==> config.mk <==
export PLATFORM = ihp-sg13g2
export DESIGN_NAME = weight_updater
export DESIGN_NICKNAME = d
export VERILOG_FILES = /design/src/rtl/weight_updater_pkg.sv /design/src/rtl/weight_updater_sat_accum.sv /design/src/rtl/weight_updater.sv
export SDC_FILE = /design/constraint.sdc
export NUM_CORES = 1
export LEC_CHECK = 0
export ABC_AREA = 1
export BUFFER_PORTS_ARGS = -buffer_cell sg13g2_buf_4
export CAP_MARGIN = 30
export CORE_UTILIZATION = 31
export CTS_BUF_LIST = sg13g2_buf_8 sg13g2_buf_16
export CTS_CLUSTER_SIZE = 4
export DETAILED_ROUTE_END_ITERATION = 12
export GPL_ROUTABILITY_DRIVEN = 0
export GPL_TIMING_DRIVEN = 0
export PLACE_DENSITY = 0.46
export SETUP_SLACK_MARGIN = 0.5
export SLEW_MARGIN = 15
export SYNTH_ARGS = -nofsm -noshare
export SYNTH_HDL_FRONTEND = slang
export SYNTH_SLANG_ARGS = --single-unit
==> constraint.sdc <==
create_clock -name clk -period 3.4 [get_ports clk]
set_input_delay 0.51 -clock clk [delete_from_list [all_inputs] [get_ports clk]]
set_output_delay 0.51 -clock clk [all_outputs]
set_load 0.05 [all_outputs]
==> src/rtl/weight_updater_pkg.sv <==
// Shared constants, FSM encoding and weight-address packing for the learning path
// (used by the count muxer, lookup tables and the weight updater).
package weight_updater_pkg;

  localparam int M   = 784;
  localparam int N   = 16;
  localparam int W   = 24;
  localparam int LAT = 2;
  localparam int AW  = 14;
  localparam int IW  = 10;
  localparam int NW  = 4;

  typedef enum logic [1:0] {
    IDLE  = 2'd0,
    SWEEP = 2'd1,
    FLUSH = 2'd2
  } wu_state_t;

  function automatic logic [AW-1:0] make_addr(input logic [NW-1:0] neuron,
                                              input logic [IW-1:0] idx);
    return {neuron, idx};
  endfunction

endpackage

==> src/rtl/weight_updater_sat_accum.sv <==
// Combinational saturating w + plus - minus, clamped to the unsigned WIDTH-bit range.
module sat_accum
  import weight_updater_pkg::*;
#(
  parameter int WIDTH = W
) (
  input  logic [WIDTH-1:0] w,
  input  logic [WIDTH-1:0] plus,
  input  logic [WIDTH-1:0] minus,
  output logic [WIDTH-1:0] result
);

  logic signed [WIDTH+1:0] sum;

  // Two guard bits: the top one flags a negative result, the next an overflow.
  always_comb begin
    sum    = $signed({2'b00, w}) + $signed({2'b00, plus}) - $signed({2'b00, minus});
    result = sum[WIDTH-1:0];
    if (sum[WIDTH+1]) begin
      result = '0;
    end else if (sum[WIDTH]) begin
      result = '1;
    end
  end

endmodule

==> src/rtl/weight_updater.sv <==
// Read-modify-write engine that applies the delta stream to the weights of the
// neuron that won, one input per cycle, with saturating arithmetic.
module weight_updater
  import weight_updater_pkg::*;
(
  input  logic          clk,
  input  logic          rst,
  input  logic [N-1:0]  start_wch,
  input  logic [IW-1:0] ip_select,
  input  logic [W-1:0]  del_w_plus,
  input  logic [W-1:0]  del_w_minus,
  output logic          w_rd_en,
  output logic [AW-1:0] w_rd_addr,
  input  logic [W-1:0]  w_rd_data,
  output logic          w_wr_en,
  output logic [AW-1:0] w_wr_addr,
  output logic [W-1:0]  w_wr_data,
  output logic          busy,
  output logic          done,
  output logic          overrun
);

  wu_state_t     state_q, state_d;
  logic [NW-1:0] neuron_q, first_set;
  logic [IW-1:0] sel_sr [LAT];
  logic [IW-1:0] d_sel;
  logic          start_any, start_prev, start_rise;
  logic          capture, latch_neuron, finish;
  logic [W-1:0]  s1_plus, s1_minus;
  logic          s1_last;
  logic          p_valid, p_last;
  logic [AW-1:0] p_addr;
  logic [W-1:0]  p_plus, p_minus;
  logic          wr_last;
  logic [W-1:0]  new_w;

  assign start_any  = |start_wch;
  assign start_rise = start_any && !start_prev;
  assign d_sel      = sel_sr[LAT-1];
  assign busy       = (state_q != IDLE) || done;

  // Lowest-numbered winner has priority when several strobes are set.
  always_comb begin
    first_set = '0;
    for (int i = N - 1; i >= 0; i--) begin
      if (start_wch[i]) first_set = NW'(i);
    end
  end

  always_comb begin
    state_d      = state_q;
    capture      = 1'b0;
    latch_neuron = 1'b0;
    finish       = 1'b0;
    case (state_q)
      IDLE: begin
        if (start_any) begin
          state_d      = SWEEP;
          latch_neuron = 1'b1;
        end
      end
      SWEEP: begin
        if (d_sel != '0) begin
          capture = 1'b1;
          if (d_sel == IW'(M - 1)) state_d = FLUSH;
        end
      end
      FLUSH: begin
        if (w_wr_en && wr_last) begin
          state_d = IDLE;
          finish  = 1'b1;
        end
      end
      default: state_d = IDLE;
    endcase
  end

  always_ff @(posedge clk) begin
    if (rst) begin
      state_q    <= IDLE;
      neuron_q   <= '0;
      start_prev <= 1'b0;
      overrun    <= 1'b0;
      done       <= 1'b0;
    end else begin
      state_q    <= state_d;
      start_prev <= start_any;
      done       <= finish;
      if (latch_neuron) neuron_q <= first_set;
      if (start_rise && state_q != IDLE) overrun <= 1'b1;
    end
  end

  // Delays ip_select so each index lines up with its delta.
  always_ff @(posedge clk) begin
    if (rst) begin
      sel_sr <= '{default: '0};
    end else begin
      sel_sr[0] <= ip_select;
      for (int i = 1; i < LAT; i++) sel_sr[i] <= sel_sr[i-1];
    end
  end

  always_ff @(posedge clk) begin
    if (rst) begin
      w_rd_en   <= 1'b0;
      w_rd_addr <= '0;
      s1_plus   <= '0;
      s1_minus  <= '0;
      s1_last   <= 1'b0;
    end else begin
      w_rd_en <= capture;
      if (capture) begin
        w_rd_addr <= make_addr(neuron_q, d_sel);
        s1_plus   <= del_w_plus;
        s1_minus  <= del_w_minus;
        s1_last   <= (d_sel == IW'(M - 1));
      end
    end
  end

  // Deltas wait here for the RAM's one-cycle read latency.
  always_ff @(posedge clk) begin
    if (rst) begin
      p_valid <= 1'b0;
      p_addr  <= '0;
      p_plus  <= '0;
      p_minus <= '0;
      p_last  <= 1'b0;
    end else begin
      p_valid <= w_rd_en;
      p_addr  <= w_rd_addr;
      p_plus  <= s1_plus;
      p_minus <= s1_minus;
      p_last  <= s1_last;
    end
  end

  sat_accum #(.WIDTH(W)) u_sat (
    .w      (w_rd_data),
    .plus   (p_plus),
    .minus  (p_minus),
    .result (new_w)
  );

  always_ff @(posedge clk) begin
    if (rst) begin
      w_wr_en   <= 1'b0;
      w_wr_addr <= '0;
      w_wr_data <= '0;
      wr_last   <= 1'b0;
    end else begin
      w_wr_en <= p_valid;
      wr_last <= p_valid && p_last;
      if (p_valid) begin
        w_wr_addr <= p_addr;
        w_wr_data <= new_w;
      end
    end
  end

endmodule

==> ihp-sg13g2_excerpts/config.mk <==
# Some lines of ihp-sg13g2/config.mk
# A value set with ?= is a default, which the design's own settings replace.
export DONT_USE_CELLS += \
sg13g2_lgcp_1 \
sg13g2_sighold \
sg13g2_slgcp_1 \
sg13g2_dfrbp_2
export IO_PLACER_V ?= Metal2
export IO_PLACER_H ?= Metal3
export CORE_MARGIN ?= 17.5
export PLACE_DENSITY ?= 0.65
export MIN_ROUTING_LAYER    ?= Metal2
export MAX_ROUTING_LAYER    ?= Metal5
==> ihp-sg13g2_excerpts/tech.lef <==
# Some lines of ihp-sg13g2/lef/sg13g2_tech.lef
LAYER Metal2
  TYPE ROUTING ;
  DIRECTION VERTICAL ;
  PITCH 0.48 ;
  WIDTH 0.20 ;
END Metal2
LAYER Metal3
  TYPE ROUTING ;
  DIRECTION HORIZONTAL ;
  PITCH 0.42 ;
  WIDTH 0.20 ;
END Metal3
LAYER Metal4
  TYPE ROUTING ;
  DIRECTION VERTICAL ;
  PITCH 0.48 ;
  WIDTH 0.20 ;
END Metal4
LAYER Metal5
  TYPE ROUTING ;
  DIRECTION HORIZONTAL ;
  PITCH 0.42 ;
  WIDTH 0.20 ;
END Metal5
# Some lines of ihp-sg13g2/lef/sg13g2_stdcell.lef
SITE CoreSite
  CLASS CORE ;
  SIZE 0.48 BY 3.78 ;
END CoreSite
==> ihp-sg13g2_excerpts/setRC.tcl <==
# Some lines of ihp-sg13g2/setRC.tcl
# Resistance in kohm and capacitance in pF, per um of wire. Final timing uses extracted values instead.
set_layer_rc -layer Metal2 -resistance 2.53519E-03 -capacitance 1.69121E-04
set_layer_rc -layer Metal3 -resistance 1.54329E-03 -capacitance 1.82832E-04
set_layer_rc -layer Metal4 -resistance 6.31424E-04 -capacitance 1.66454E-04
set_layer_rc -layer Metal5 -resistance 6.84051E-04 -capacitance 8.57431E-05
set_wire_rc -signal -resistance 2.07259E-03 -capacitance 1.73072E-04
set_wire_rc -clock -resistance 2.48603E-03 -capacitance 1.44812E-04
==> ihp-sg13g2_excerpts/cells.lib <==
/* Excerpt of the cell library that the flow read, with its values unchanged. Cells: for some kinds
   of gate, the type with the most instances after synthesis of the first run. It also covers part
   of the worst setup path after synthesis of the first run. Delay tables are given for some arcs of
   that path. The other tables are samples, cut to their first index points. Everything else is left
   out. */
/* ihp-sg13g2/lib/sg13g2_stdcell_typ_1p20V_25C.lib */
library (sg13g2_stdcell_typ_1p20V_25C) {
  delay_model : table_lookup;
  capacitive_load_unit (1,pf);
  leakage_power_unit : "1pW";
  time_unit : "1ns";
  voltage_unit : "1V";
  nom_temperature : 25;
  nom_voltage : 1.2;
  operating_conditions (sg13g2_stdcell_typ_1p20V_25C) {
    process : 1;
    temperature : 25;
    voltage : 1.2;
  }
  power_lut_template (POWER_7x7ds1) {
    variable_1 : input_transition_time;
    variable_2 : total_output_net_capacitance;
  }
  lu_table_template (TIMING_DELAY_7x7ds1) {
    variable_1 : input_net_transition;
    variable_2 : total_output_net_capacitance;
  }
  power_lut_template (passive_POWER_7x1ds1) {
    variable_1 : input_transition_time;
  }
  cell (sg13g2_a21oi_1) {
    area : 9.072;
    cell_leakage_power : 114.477;
    pin (Y) {
      direction : "output";
      function : "!((A1*A2)+B1)";
    }
    pin (A1) {
      direction : "input";
      capacitance : 0.00301392;
    }
    pin (A2) {
      direction : "input";
      capacitance : 0.00304949;
    }
    pin (B1) {
      direction : "input";
      capacitance : 0.00287829;
    }
  }
  cell (sg13g2_a21oi_2) {
    area : 14.5152;
    pin (Y) {
      direction : "output";
      function : "!((A1*A2)+B1)";
      timing () {
        related_pin : "A1";
        timing_sense : negative_unate;
        timing_type : combinational;
        cell_rise (TIMING_DELAY_7x7ds1) {
          index_1 ("0.0186, 0.0966, 0.174, 0.3294, 0.6408, 1.263, 2.5074");
          index_2 ("0.001, 0.0468, 0.078, 0.1296, 0.216, 0.36, 0.6");
          values ( \
            "0.0426892, 0.17852, 0.269002, 0.418546, 0.668609, 1.08553, 1.78121", \
            "0.0672979, 0.210893, 0.301835, 0.45173, 0.702437, 1.11971, 1.81559", \
            "0.0802396, 0.238021, 0.330107, 0.480263, 0.7311, 1.14825, 1.84389", \
            "0.0951889, 0.285704, 0.384, 0.537452, 0.789222, 1.20678, 1.90207", \
            "0.110399, 0.361723, 0.476112, 0.64425, 0.905577, 1.32634, 2.02224", \
            "0.124845, 0.46811, 0.612654, 0.813549, 1.10723, 1.55231, 2.25791", \
            "0.1438, 0.608124, 0.804323, 1.06648, 1.4228, 1.93615, 2.69882" \
          );
        }
      }
    }
    pin (A1) {
      direction : "input";
      capacitance : 0.00581304;
    }
    pin (A2) {
      direction : "input";
      capacitance : 0.00608028;
    }
    pin (B1) {
      direction : "input";
      capacitance : 0.00564011;
    }
  }
  cell (sg13g2_dfrbpq_1) {
    area : 48.9888;
    cell_leakage_power : 510.516;
    pin (Q) {
      direction : "output";
      function : "IQ";
    }
    pin (CLK) {
      direction : "input";
      capacitance : 0.00276968;
      internal_power () {
        rise_power (passive_POWER_7x1ds1) {
          index_1 ("0.0186, 0.0966, 0.174");
          values ( \
            "0.0110468, 0.0106605, 0.0106869" \
          );
        }
      }
    }
    pin (D) {
      direction : "input";
      capacitance : 0.00141962;
    }
    pin (RESET_B) {
      direction : "input";
      capacitance : 0.00508666;
    }
    ff (IQ,IQN) {
      clear : "RESET_B'";
      clocked_on : "CLK";
      next_state : "D";
    }
  }
  cell (sg13g2_inv_1) {
    area : 5.4432;
    cell_leakage_power : 63.0032;
    pin (Y) {
      direction : "output";
      function : "!(A)";
    }
    pin (A) {
      direction : "input";
      capacitance : 0.00286745;
    }
  }
  cell (sg13g2_inv_2) {
    area : 7.2576;
    pin (Y) {
      direction : "output";
      function : "!(A)";
      timing () {
        related_pin : "A";
        timing_sense : negative_unate;
        timing_type : combinational;
        cell_rise (TIMING_DELAY_7x7ds1) {
          index_1 ("0.0186, 0.0966, 0.174, 0.3294, 0.6408, 1.263, 2.5074");
          index_2 ("0.001, 0.0468, 0.078, 0.1296, 0.216, 0.36, 0.6");
          values ( \
            "0.0178818, 0.0843021, 0.127549, 0.198992, 0.318416, 0.517816, 0.849262", \
            "0.0336635, 0.126716, 0.171697, 0.243441, 0.362913, 0.562381, 0.893961", \
            "0.0413265, 0.160105, 0.210484, 0.285225, 0.40538, 0.604393, 0.936297", \
            "0.0504743, 0.212087, 0.275556, 0.362528, 0.490817, 0.692684, 1.02415", \
            "0.0607632, 0.287058, 0.372857, 0.486796, 0.641531, 0.862875, 1.20346", \
            "0.0707555, 0.383972, 0.507, 0.661913, 0.86813, 1.14253, 1.5285", \
            "0.0768273, 0.504002, 0.678295, 0.903117, 1.18919, 1.56176, 2.05379" \
          );
        }
      }
    }
    pin (A) {
      direction : "input";
      capacitance : 0.00567488;
    }
  }
  cell (sg13g2_nand2_1) {
    area : 7.2576;
    cell_leakage_power : 81.2456;
    pin (Y) {
      direction : "output";
      function : "!(A*B)";
      internal_power () {
        related_pin : "B";
        rise_power (POWER_7x7ds1) {
          index_1 ("0.0186, 0.0966");
          index_2 ("0.001, 0.0234, 0.039");
          values ( \
            "0.00191815, 0.00206323, 0.00203896", \
            "0.00176814, 0.00192937, 0.00193448" \
          );
        }
      }
    }
    pin (A) {
      direction : "input";
      capacitance : 0.00288593;
    }
    pin (B) {
      direction : "input";
      capacitance : 0.00297812;
    }
  }
  cell (sg13g2_nand2_2) {
    area : 10.8864;
    pin (Y) {
      direction : "output";
      function : "!(A*B)";
      timing () {
        related_pin : "A";
        timing_sense : negative_unate;
        timing_type : combinational;
        cell_fall (TIMING_DELAY_7x7ds1) {
          index_1 ("0.0186, 0.0966, 0.174, 0.3294, 0.6408, 1.263, 2.5074");
          index_2 ("0.001, 0.0468, 0.078, 0.1296, 0.216, 0.36, 0.6");
          values ( \
            "0.027759, 0.128487, 0.194985, 0.3049, 0.488909, 0.795165, 1.30555", \
            "0.0486642, 0.169885, 0.237191, 0.347275, 0.531201, 0.837848, 1.34838", \
            "0.0604594, 0.205843, 0.277278, 0.388975, 0.572965, 0.879277, 1.39052", \
            "0.0763355, 0.262417, 0.345925, 0.467489, 0.655471, 0.962134, 1.4726", \
            "0.099341, 0.346731, 0.452737, 0.598365, 0.809961, 1.12933, 1.64114", \
            "0.131764, 0.467953, 0.607116, 0.796369, 1.05556, 1.42464, 1.97195", \
            "0.178595, 0.631576, 0.82412, 1.07624, 1.41814, 1.88283, 2.53313" \
          );
        }
      }
    }
    pin (A) {
      direction : "input";
      capacitance : 0.00559162;
    }
    pin (B) {
      direction : "input";
      capacitance : 0.00571313;
    }
  }
}
=== Use of the excerpt's cells after synthesis of the first run ===
{| class="wikitable"
|+ Cells by type
! library cell !! number !! total area (um^2)
|-
| nand2_1 || 276 || 2003.1
|-
| inv_1 || 212 || 1154.0
|-
| dfrbpq_1 || 197 || 9650.8
|-
| a21oi_1 || 67 || 607.8
|-
| nand2_2 || 16 || 174.2
|-
| a21oi_2 || 2 || 29.0
|-
| inv_2 || 2 || 14.5
|-
| other types (24) || 363 || 3601.0
|-
| total || 1135 || 17234.4
|}

=== Worst setup path after synthesis of the first run, arc by arc ===
OpenSTA, ideal clock, no wires.

* Path kind: input to register
* Input arrival: 0.5100 ns

{| class="wikitable"
|+ Arc by arc
! library cell !! arc !! edge in and out !! slew at the input (ns) !! load (pF) !! arc delay (ns) !! arrival at the output (ns)
|-
| or2_1 || A -> X || rise -> rise || 0.0000 || 0.0059 || 0.0620 || 0.5720
|-
| nand2_1 || A -> Y || rise -> fall || 0.0348 || 0.0084 || 0.0674 || 0.6393
|-
| inv_2 || A -> Y || fall -> rise || 0.0617 || 0.0090 || 0.0409 || 0.6802
|-
| nand2_2 || B -> Y || rise -> fall || 0.0336 || 0.0055 || 0.0482 || 0.7283
|-
| nand2_2 || A -> Y || fall -> rise || 0.0349 || 0.0108 || 0.0396 || 0.7679
|-
| nand2_2 || A -> Y || rise -> fall || 0.0417 || 0.0112 || 0.0577 || 0.8256
|-
| nand2_2 || A -> Y || fall -> rise || 0.0530 || 0.0088 || 0.0417 || 0.8672
|-
| nand3_1 || A -> Y || rise -> fall || 0.0343 || 0.0057 || 0.0781 || 0.9453
|-
| nand2_1 || A -> Y || fall -> rise || 0.0747 || 0.0058 || 0.0550 || 1.0004
|-
| nand3_1 || A -> Y || rise -> fall || 0.0447 || 0.0084 || 0.0988 || 1.0992
|-
| nand2_2 || A -> Y || fall -> rise || 0.0960 || 0.0109 || 0.0583 || 1.1575
|-
| xor2_1 || B -> X || rise -> rise || 0.0466 || 0.0114 || 0.1459 || 1.3034
|-
| (+10 left out) || - || - || - || - || - || -
|-
| nand2_2 || A -> Y || fall -> rise || 0.1006 || 0.0060 || 0.0495 || 2.1713
|-
| nand3_1 || C -> Y || rise -> fall || 0.0386 || 0.0055 || 0.0912 || 2.2625
|-
| nand2_2 || A -> Y || fall -> rise || 0.0746 || 0.0081 || 0.0468 || 2.3092
|-
| nand2_1 || A -> Y || rise -> fall || 0.0374 || 0.0055 || 0.0554 || 2.3647
|-
| nand2_2 || A -> Y || fall -> rise || 0.0466 || 0.0108 || 0.0431 || 2.4078
|-
| nand2_2 || A -> Y || rise -> fall || 0.0414 || 0.0055 || 0.0444 || 2.4521
|-
| nand2_2 || A -> Y || fall -> rise || 0.0345 || 0.0060 || 0.0320 || 2.4841
|-
| nand2_1 || A -> Y || rise -> fall || 0.0302 || 0.0059 || 0.0546 || 2.5387
|-
| a21oi_2 || A1 -> Y || fall -> rise || 0.0479 || 0.0293 || 0.1377 || 2.6764
|-
| buf_8 || A -> X || rise -> rise || 0.1484 || 0.0293 || 0.1216 || 2.7980
|-
| nand2_1 || A -> Y || rise -> fall || 0.0339 || 0.0030 || 0.0434 || 2.8413
|-
| a21oi_1 || A2 -> Y || fall -> rise || 0.0348 || 0.0014 || 0.0632 || 2.9046
|}

* Arrival: 2.9046 ns
* Required time: 3.2736 ns
* Path slack: 0.3691 ns

==> results of run 1 <==
## placed cells by master (no fill, tap or decap), types with 2 or more instances in the layout
master         Yosys  routed
a21o_1             2       2
nand3b_1           2       2
o21ai_1           28      28
nand2_1          276     244
dlygate4sd2_1      2       2
buf_1             28     139
nand4_1            3       3
xor2_1            15      15
a22oi_1           64      64
nor2b_2            0       5
nand3_1           45      45
nor2b_1           41      36
inv_1            212     217
nor2_2             2       3
buf_4              3     160
dfrbpq_1         197     195
a21oi_2            2      13
a21oi_1           67      56
nand2b_1          16      16
xnor2_1           30      30
buf_2              1      11
nor2_1            59      58
nor3_1             2       2
and2_1             5       5
dfrbpq_2           0       2
tiehi              1     197
buf_16             0      18
nand2_2           16      48
nor4_1             4       4
inv_2              2       2
buf_8              3      44
or2_1              5       5
## report_power, final
group	internal [mW]	switching [mW]	total (mW)
registers	3.35	0.0410	3.40
clock network	1.40	0.723	2.13
logic	0.388	0.487	0.875
total	5.14	1.25	6.40
## routing by layer
| metal | vias to the layer above | wire, um |
|---|---|---|
| Metal1 | 4553 | - |
| Metal2 | 3237 | 19700 |
| Metal3 | 54 | 17600 |
| Metal4 | 2 | 586 |
| Metal5 | - | 3 |
## state kept, by name, indices dropped and copies added, names as in the netlist, 2 cells and up
name,cells
state_q,2
s1_minus,24
w_rd_addr,14
w_wr_data,24
d_sel,10
p_plus,24
neuron_q,4
p_minus,24
p_addr,14
s1_plus,24
sel_sr,10
w_wr_addr,14
## through the flow
| stage | hold slack (ps) | cell area, sq um | total power [mW] | utilization (%) |
|---|---|---|---|---|
| 2_1_floorplan | 246 | 18700 | 3.90 | - |
| 3_3_place_gp | 248 | 20900 | 4.13 | 38.0 |
| 3_5_place_dp | 248 | 21200 | 4.16 | 38.5 |
| 4_1_cts | 216 | 23500 | 6.40 | 42.6 |
| 5_1_grt | 209 | 23800 | 6.67 | 43.3 |
| 6_report | 245 | 23800 | 6.40 | 43.3 |
## final cells by class
type                       instances  area [sq um]  share of cell area [%]
sequential                       197          9650                    40.5
inverter                         214          1170                    4.90
buffer                            37           365                    1.53
clock buffer                      49          1500                    6.31
clock inverter                     5          27.2                   0.114
tie                              197          1430                    6.00
multi-input combinational        686          6250                    26.2
timing repair buffer             288          3450                    14.4
## critical path: cells and delay by family
kind / cells / cell delay [ps]
XOR/XNOR: 3 / 430
buffers and inverters: 17 / 1160
AO/OA/AOI/OAI: 1 / 40
AND/OR/NAND/NOR: 21 / 1530
## worst paths after layout
kind	startpoint	end	slack (ps)	cells past startpoint
worst max-delay path	w_rd_data[1]	w_wr_data[16]	-40	42
worst min-delay path	rst	w_wr_data[23]	250	2
worst max register to register	p_plus[1]	w_wr_data[16]	-30	41
worst min register to register	sel_sr[12]	d_sel[2]	250	1
## cells by family (layout without fill, tap and decap cells)
| family | count (synthesis) | in the layout |
|---|---|---|
| simple gates | 478 | 478 |
| buf+inv | 251 | 593 |
| other cells | 1 | 197 |
| xor+xnor | 45 | 45 |
| compound gates | 163 | 163 |
| flops | 197 | 197 |
## repair_timing
item / in CTS / in global routing
resized for setup: 32 / 47
setup endpoints to repair: 24 / 24
setup buffers: 77 / 18
pin swaps: 28 / 35
==> out/metrics.cfg, run 1 <==
[sta]
rsz0062_at_grt = yes
timing.clock.skew_ps = 10.5
sum_of_negative_setup_slack_ps = -36.0
timing_hold_violations_final = 0
fmax_mhz = 291
number_of_max_fanout_violations_in_the_final_report = 1
final.period_utilization_pct = 101
slew_viol_final = 0
setup_slack_ps = -36.0
timing.final.crit_period_ps = 3440
setup-violations-final = 1
max_slew_margin_pct = 83.9
tightest_slew_ps = 403

[floorplan]
design.core.area_sq_mm = 0.0551
core.rowCount = 62
die_w_um = 271
tapcell.inserted = 0
top_level_ports = 157
die_h_um = 271
initial_utilization_pct = 31.3
design.die.area_sq_mm = 0.0733

[synthesis]
synth-seq-area-share_pct = 56.0
post_synth_and_or_nand_nor_area_fraction_pct = 22.0
yosysUniqueCellTypes = 31
ys_ff_latch = 197
synthFlopType = dfrbpq_1
post_synth_most_frequent_cells = nand2_1 (276), inv_1 (212), dfrbpq_1 (197), a21oi_1 (67), a22oi_1 (64)
synth_top_cell_by_area = dfrbpq_1
synth_comb_area_leader = simple AND/OR/NAND/NOR gates
synth_area_sq_mm = 0.0172
synth_xor_area_share_pct = 3.79
netlist.area_leader.share_pct = 56.0
postSynthCellCount = 1135
syn-mean-instance-area_sq_um = 15.2
synth.area.mux_share_pct = 0
synth_most_common_cell = nand2_1
yosys_warnings = 1
synth_compound_gate_area_share_pct = 9.35
top_post_synthesis_cells_by_area = dfrbpq_1 (56%), nand2_1 (12%), inv_1 (6.7%), a22oi_1 (4.0%), a21oi_1 (3.5%)

[cells_and_area]
layout.filler_cells = 3497
area.growth.synth_to_final_pct = 38.3
inserted_diodes = 0
final_layout_net_count = 1770
fraction_of_final_layout_cells_with_drive_strength_greater_than_1_pct = 18.4
final_cell_count_no_fill = 1673

[place]
preCtsSetupSlack_ps = -574
place_inst = 1524
detailed_place_hpwl_mm = 29.9
io_buffer_count = 155

[global_routing]
grtUsagemetal4_pct = 0.235
grt_max_degree = 17
global_route.usage.total_pct = 6.94
grt.metal3_usage_pct = 12.0
grt_first_pass_wirelength_mm = 57.1
layer_carrying_the_most_global_route_usage = Metal2
global_route.overflow_total = 0
grt_antenna_before_repair = 0
via_count_of_the_first_global_routing_pass = 8384
gr_layer_usage_metal2_pct = 15.8

[route]
wl_per_cell_um = 22.7
detail_route.drc_violations = 0
viasPerCell = 4.69
firstDrtPassIters = 4
number_of_nets_with_antenna_violations_after_routing = 0
initialDrtViolationCount = 207
num_vias = 7846
drt-total-wl_mm = 37.9

[outcome]
outcome = finished with violations
failed_checks = fanout limit, setup timing

[setup_path]
kind_of_launch_point_of_the_worst_setup_path = input pin
cp_slowest_cell = xor2_1
timing.setup.critical_path_class = input pin to register
cp_common_cell = buf_1
worstPathMaxFanout = 4
endpoint_kind = register
cp_data_arrival_time_ps = 3680
cp.required_ps = 3650
critical_path.max_stage_delay_ps = 160

[power_and_ir_drop]
power_leakage_nw = 2070
power.density_mw_per_mm2 = 268
vdd_drop_max_v = 0.0111

[job]
max_cap_violations = 0

[clocking]
root_buffer_cell = buf_8
tritoncts = built
h-tree-depth = 5
cts.reportedPaths.clkPinSlew_ps = 30
clock_path_buffers = 3
number_of_cts_inserted_buffers = 49
hold_buffers = 0
tritoncts_num_sinks = 197
worstSkewPairLatency_ps = 380

[worst_hold_path]
min-delay-path-class = input pin to register

Note: power is estimated with default switching activity, not from simulation.
==> run 2: changes to the inputs <==
Settings changed: CORE_MARGIN from default to 24.
==> run 2 against run 1 <==
The flow still finishes with violations (fanout limit, setup timing). Critical path depth rose by 3. Clock skew fell by 1.6 ps. Sequential power barely moved. Worst hold slack improved by 0.78 ps. Maximum frequency fell by 2.9%.
==> out/metrics.cfg, run 2 (synthesis gave the netlist of run 1 again) <==
[cells_and_area]
area.growth.synth_to_final_pct = 36.7
final_cell_count_no_fill = 1642  ; -1.9%
most-common-layout-cells = nand2_1 (242), inv_1 (217), tiehi (197)
fraction_of_final_layout_cells_with_drive_strength_greater_than_1_pct = 18.6  ; +0.23 points
layout.cells.most_common = nand2_1
fin_util_pct = 43.4  ; +0.11 points
final_layout_net_count = 1739  ; -1.8%
layout_cell_area_excl_fill_sq_mm = 0.0236  ; -1.2%
inserted_diodes = 0  ; unchanged
layout.filler_cells = 3427  ; -2.0%

[clocking]
h-tree-depth = 5  ; unchanged
worstSkewPairLatency_ps = 380  ; about the same
tritoncts_num_sinks = 197  ; unchanged
number_of_cts_inserted_buffers = 49  ; unchanged
cts.reportedPaths.clkPinSlew_ps = 30  ; about the same
root_buffer_cell = buf_8
hold_buffers = 0  ; unchanged
clock_path_buffers = 3  ; unchanged
tritoncts = built

[power_and_ir_drop]
power.density_mw_per_mm2 = 271  ; +0.86%
vdd_drop_max_v = 0.00656  ; -41%
comb_power_share_pct = 13.1  ; -0.6 points
net-switching-power_mw = 1.26  ; +0.58%
power.share.clock_pct = 33.7  ; +0.5 points
internal_power_mw = 5.12  ; -0.52%
netSwitchingFraction_pct = 19.7  ; +0.17 points
power_leakage_nw = 2040  ; -1.5%
p_total_mw = 6.38  ; -0.31%
power.sequential.fraction_pct = 53.2  ; about the same

[worst_hold_path]
min-delay-path-class = input pin to register

[route]
num_vias = 7689  ; -2.0%
number_of_nets_with_antenna_violations_after_routing = 0  ; unchanged
detail_route.drc_violations = 0  ; unchanged
firstDrtPassIters = 4  ; unchanged
viasPerCell = 4.68  ; -0.15%
drt-total-wl_mm = 38.7  ; +1.9%
initialDrtViolationCount = 198  ; -4.3%
wl_per_cell_um = 23.5  ; +3.9%

[sta]
number_of_max_fanout_violations_in_the_final_report = 1  ; unchanged
timing.final.crit_period_ps = 3540  ; +104 ps
fmax_mhz = 282  ; -2.9%
setup_slack_ps = -140  ; -104 ps
slew_viol_final = 0  ; unchanged
setup-violations-final = 1  ; unchanged
timing.clock.skew_ps = 8.84  ; -1.62 ps
rsz0062_at_grt = yes
final.period_utilization_pct = 104  ; +3.1 points
tightest_slew_ps = 375  ; -28.1 ps
timing_hold_violations_final = 0  ; unchanged
max_slew_margin_pct = 85.0  ; +1.1 points

[floorplan]
die_h_um = 284  ; +4.8%
design.die.area_sq_mm = 0.0805  ; +9.8%
die_w_um = 284  ; +4.8%
initial_utilization_pct = 31.7  ; +0.45 points
core.rowCount = 61  ; -1.6%
design.core.area_sq_mm = 0.0543  ; -1.4%
tapcell.inserted = 0  ; unchanged
top_level_ports = 157  ; unchanged

[global_routing]
grt_max_degree = 17  ; unchanged
grt_antenna_before_repair = 0  ; unchanged
via_count_of_the_first_global_routing_pass = 8080  ; -3.6%
gr_layer_usage_metal2_pct = 14.2  ; -1.6 points
grt.metal3_usage_pct = 11.3  ; -0.68 points
layer_carrying_the_most_global_route_usage = Metal2
grtUsagemetal4_pct = 0  ; -0.23 points
global_route.overflow_total = 0  ; unchanged
grt_first_pass_wirelength_mm = 56.9  ; -0.37%
global_route.usage.total_pct = 6.34  ; -0.60 points

[outcome]
failed_checks = fanout limit, setup timing
outcome = finished with violations

[setup_path]
timing.setup.critical_path_class = input pin to register
critical_path.max_stage_delay_ps = 140  ; -20 ps
cp_data_arrival_time_ps = 3780  ; +100 ps
worstPathMaxFanout = 4  ; unchanged
cp_slowest_cell = nand3_1
endpoint_kind = register
cp.required_ps = 3640  ; about the same
cp_common_cell = buf_1
kind_of_launch_point_of_the_worst_setup_path = input pin

[place]
detailed_place.area_sq_mm = 0.0212  ; unchanged
io_buffer_count = 155  ; unchanged
detailed_place_hpwl_mm = 30.8  ; +3.2%
place_inst = 1524  ; unchanged

[job]
max_cap_violations = 0  ; unchanged

==> run 2: worst max-delay path, delay by kind of cell <==
family	cells	cell delay, ps
and+or+nand+nor	24	1750
AOI/OAI and AO/OA	2	140
buffers and inverters	18	1250
xor gates and xnor gates	1	120
==> run 2: final timing paths <==
| check | startpoint | endpoint | slack (ps) | cells after the start |
|---|---|---|---|---|
| setup reg to reg | p_plus[1] | w_wr_data[16] | -130 | 44 |
| hold / removal | rst | w_wr_data[23] | 250 | 2 |
| hold reg to reg | sel_sr[17] | d_sel[7] | 250 | 1 |
| setup / recovery | w_rd_data[1] | w_wr_data[16] | -140 | 45 |
==> run 2: layout make-up <==
| type | instances | area, sq um | area share [%] |
|---|---|---|---|
| tie | 197 | 1430 | 6.07 |
| multi-input combinational | 686 | 6270 | 26.6 |
| clock inverter | 5 | 27.2 | 0.115 |
| sequential | 197 | 9650 | 41.0 |
| buffer | 37 | 365 | 1.55 |
| clock buffer | 49 | 1500 | 6.38 |
| inverter | 214 | 1170 | 4.96 |
| timing repair buffer | 257 | 3160 | 13.4 |
==> run 2: per-stage QoR <==
| step | TNS (ps) | hold slack [ps] | worst slack, ps |
|---|---|---|---|
| 2_1_floorplan | 0 | 246 | 411 |
| 3_3_place_gp | -7880 | 247 | -456 |
| 3_5_place_dp | -9890 | 248 | -573 |
| 4_1_cts | 0 | 221 | 70.3 |
| 5_1_grt | -6010 | 205 | -466 |
| 6_report | -140 | 246 | -140 |
==> run 2: power groups by stage <==
| stage | clock network [mW] | logic, mW | registers, mW |
|---|---|---|---|
| 2_1_floorplan | 0 | 0.417 | 3.48 |
| 3_3_place_gp | 0 | 0.715 | 3.42 |
| 3_5_place_dp | 0 | 0.737 | 3.42 |
| 4_1_cts | 2.20 | 0.817 | 3.39 |
| 5_1_grt | 2.30 | 0.937 | 3.40 |
| 6_report | 2.15 | 0.836 | 3.39 |
==> run 2: repair_timing <==
item | 4_1_cts | 5_1_grt
setup endpoints to repair | 24 | 24
setup buffers | 52 | 12
pin swaps | 25 | 22
gates resized for setup | 44 | 31
==> run 2: per-layer routing <==
metal / vias up / routed length (um)
Metal3: 36 / 18700
Metal4: 0 / 163
Metal1: 4483 / -
Metal5: - / 0
Metal2: 3170 / 19800
==> run 3: changes to the inputs <==
Settings changed: BUFFER_PORTS_ARGS -buffer_cell sg13g2_buf_4 to -buffer_cell sg13g2_buf_2, CAP_MARGIN 30 to default, SKIP_CTS_REPAIR_TIMING from default to 1.
==> run 3 against run 2 <==
The flow finishes with violations (fanout limit). Worst setup slack better by 290 ps. Non-clock buffer count is 38 lower. Count of clock-buffer cells in the layout stayed put. Highest routed layer unchanged. Via count is 2.3% lower. Combinational power is 15% lower. Sequential share of layout area is 2.4 points higher. Register-to-register slack better by 290 ps. Maximum frequency is 8.9% higher. Critical endpoint is now w_wr_data[23]. Flip-flop and latch count stayed put. Clock skew is 2.2 ps lower. Routed wire length is 2.9% lower. Worst hold slack better by 0.98 ps.
==> out/metrics.cfg, run 3 (synthesis gave the netlist of run 1 again) <==
[setup_path]
timing.setup.critical_path_class = input pin to register
cp_data_arrival_time_ps = 3500  ; -280 ps
setup.reg_to_reg.worst_slack_ps = 160  ; +290 ps
cp.required_ps = 3650  ; about the same
cp_num_buf_inv = 6  ; -12
cp_slowest_cell = xor2_1
worstPathMaxFanout = 8  ; +4
kind_of_launch_point_of_the_worst_setup_path = input pin
critical_path.max_stage_delay_ps = 170  ; +30 ps
path_delay_family = simple AND/OR/NAND/NOR gates
cp_common_cell = nand2_2
endpoint_kind = register

[job]
max_cap_violations = 0  ; unchanged

[route]
drt-total-wl_mm = 37.6  ; -2.9%
num_vias = 7514  ; -2.3%
routed-wl-metal3_mm = 18.0  ; -4.1%
wl_per_cell_um = 23.4  ; -0.55%
viasPerCell = 4.68  ; about the same
initialDrtViolationCount = 224  ; +13%
number_of_nets_with_antenna_violations_after_routing = 0  ; unchanged
firstDrtPassIters = 4  ; unchanged
detail_route.drc_violations = 0  ; unchanged
routedLengthmetal2_mm = 19.3  ; -2.4%
metal4RoutedLength_um = 301  ; +85%

[global_routing]
global_route.overflow_total = 0  ; unchanged
via_count_of_the_first_global_routing_pass = 7934  ; -1.8%
grt_max_degree = 17  ; unchanged
grt_antenna_before_repair = 0  ; unchanged
grt_first_pass_wirelength_mm = 55.5  ; -2.5%
global_route.usage.total_pct = 6.17  ; -0.17 points

[place]
detailed_place_hpwl_mm = 30.7  ; -0.48%
place_inst = 1524  ; unchanged
io_buffer_count = 155  ; unchanged
preCtsSetupSlack_ps = -623  ; -49.9 ps

[sta]
timing.final.crit_period_ps = 3250  ; -289 ps
tightest_slew_ps = 407  ; +31.3 ps
whs_ps = 247  ; +0.975 ps
setup-violations-final = 0  ; -1
setup_slack_ps = 149  ; +289 ps
rsz0062_at_grt = yes
max_slew_margin_pct = 83.8  ; -1.2 points
fmax_mhz = 308  ; +8.9%
timing_hold_violations_final = 0  ; unchanged
slew_viol_final = 0  ; unchanged
number_of_max_fanout_violations_in_the_final_report = 1  ; unchanged
timing.clock.skew_ps = 6.61  ; -2.24 ps
final.period_utilization_pct = 95.6  ; -8.5 points

[cells_and_area]
fraction_of_final_layout_cells_with_drive_strength_greater_than_1_pct = 16.3  ; -2.3 points
most-common-layout-cells = nand2_1 (269), inv_1 (217), tiehi (197)
fin_util_pct = 41.0  ; -2.4 points
seq_area_sq_mm = 0.00965  ; about the same
area.growth.synth_to_final_pct = 29.3
layout.cells.most_common = nand2_1
layout.filler_cells = 3540  ; +3.3%
multi_input_area_sq_mm = 0.00613  ; -2.3%
final_layout_net_count = 1701  ; -2.2%
inserted_diodes = 0  ; unchanged
final_cell_count_no_fill = 1604  ; -2.3%

[outcome]
failed_checks = fanout limit
outcome = finished with violations

[floorplan]
top_level_ports = 157  ; unchanged
tapcell.inserted = 0  ; unchanged
core.rowCount = 61  ; unchanged
design.core.area_sq_mm = 0.0543  ; unchanged
die_h_um = 284  ; unchanged
die_w_um = 284  ; unchanged
initial_utilization_pct = 31.7  ; unchanged
design.die.area_sq_mm = 0.0805  ; unchanged

[clocking]
h-tree-depth = 5  ; unchanged
cts.reportedPaths.clkPinSlew_ps = 30  ; about the same
worstSkewPairLatency_ps = 370  ; about the same
tritoncts = built
clock_path_buffers = 3  ; unchanged
number_of_cts_inserted_buffers = 49  ; unchanged
root_buffer_cell = buf_8
tritoncts_num_sinks = 197  ; unchanged

[power_and_ir_drop]
p_total_mw = 6.23  ; -2.3%
power_leakage_nw = 2090  ; +2.2%
power.density_mw_per_mm2 = 280  ; +3.3%
vdd_drop_max_v = 0.0107  ; +63%

[worst_hold_path]
min-delay-path-class = input pin to register

-- run 3: cell count changes in the layout (fill, tap and decap cells not counted), moves of 27 or more --
cell     change
buf_2      +148
nand2_2     -27
nand2_1     +27
buf_1       -31
buf_4      -154
-- run 3: report_power, final --
group          switching, mW  internal (mW)  total (mW)
logic                  0.438          0.274       0.712
clock network          0.725           1.40        2.13
registers             0.0365           3.35        3.39
total                   1.20           5.03        6.23
-- run 3: cell type report --
class	count	area share [%]
plain buffers	37	1.66
clock buffers	49	6.75
clock inverters	5	0.122
inverters	214	5.24
multi-input cells	686	27.5
flip-flops and latches	197	43.3
tie cells	197	6.42
repair buffers	219	9.01
-- run 3: metal layers --
layer / part of all wire (%) / vias to the layer above / global-route usage, %
Metal4: 0.80 / 0 / 0
Metal2: 51 / 3085 / 14.0
Metal3: 48 / 25 / 10.9
Metal5: 0 / - / 0
Metal1: - / 4404 / -
-- run 3: final timing paths --
path | cells past startpoint | startpoint | endpoint
worst max register to register | 37 | p_plus[1] | w_wr_data[23]
worst min register to register | 1 | sel_sr[15] | d_sel[5]
worst min-delay path | 2 | rst | w_wr_data[23]
worst max-delay path | 38 | w_rd_data[1] | w_wr_data[23]
-- run 3: through the flow --
step / TNS (ps) / area (sq um)
after floorplan: 0 / 18700
after CTS: -2730 / 21900
after global routing: -5230 / 22300
after global placement: -8340 / 20100
after detailed placement: -10990 / 20400
final: 0 / 22300
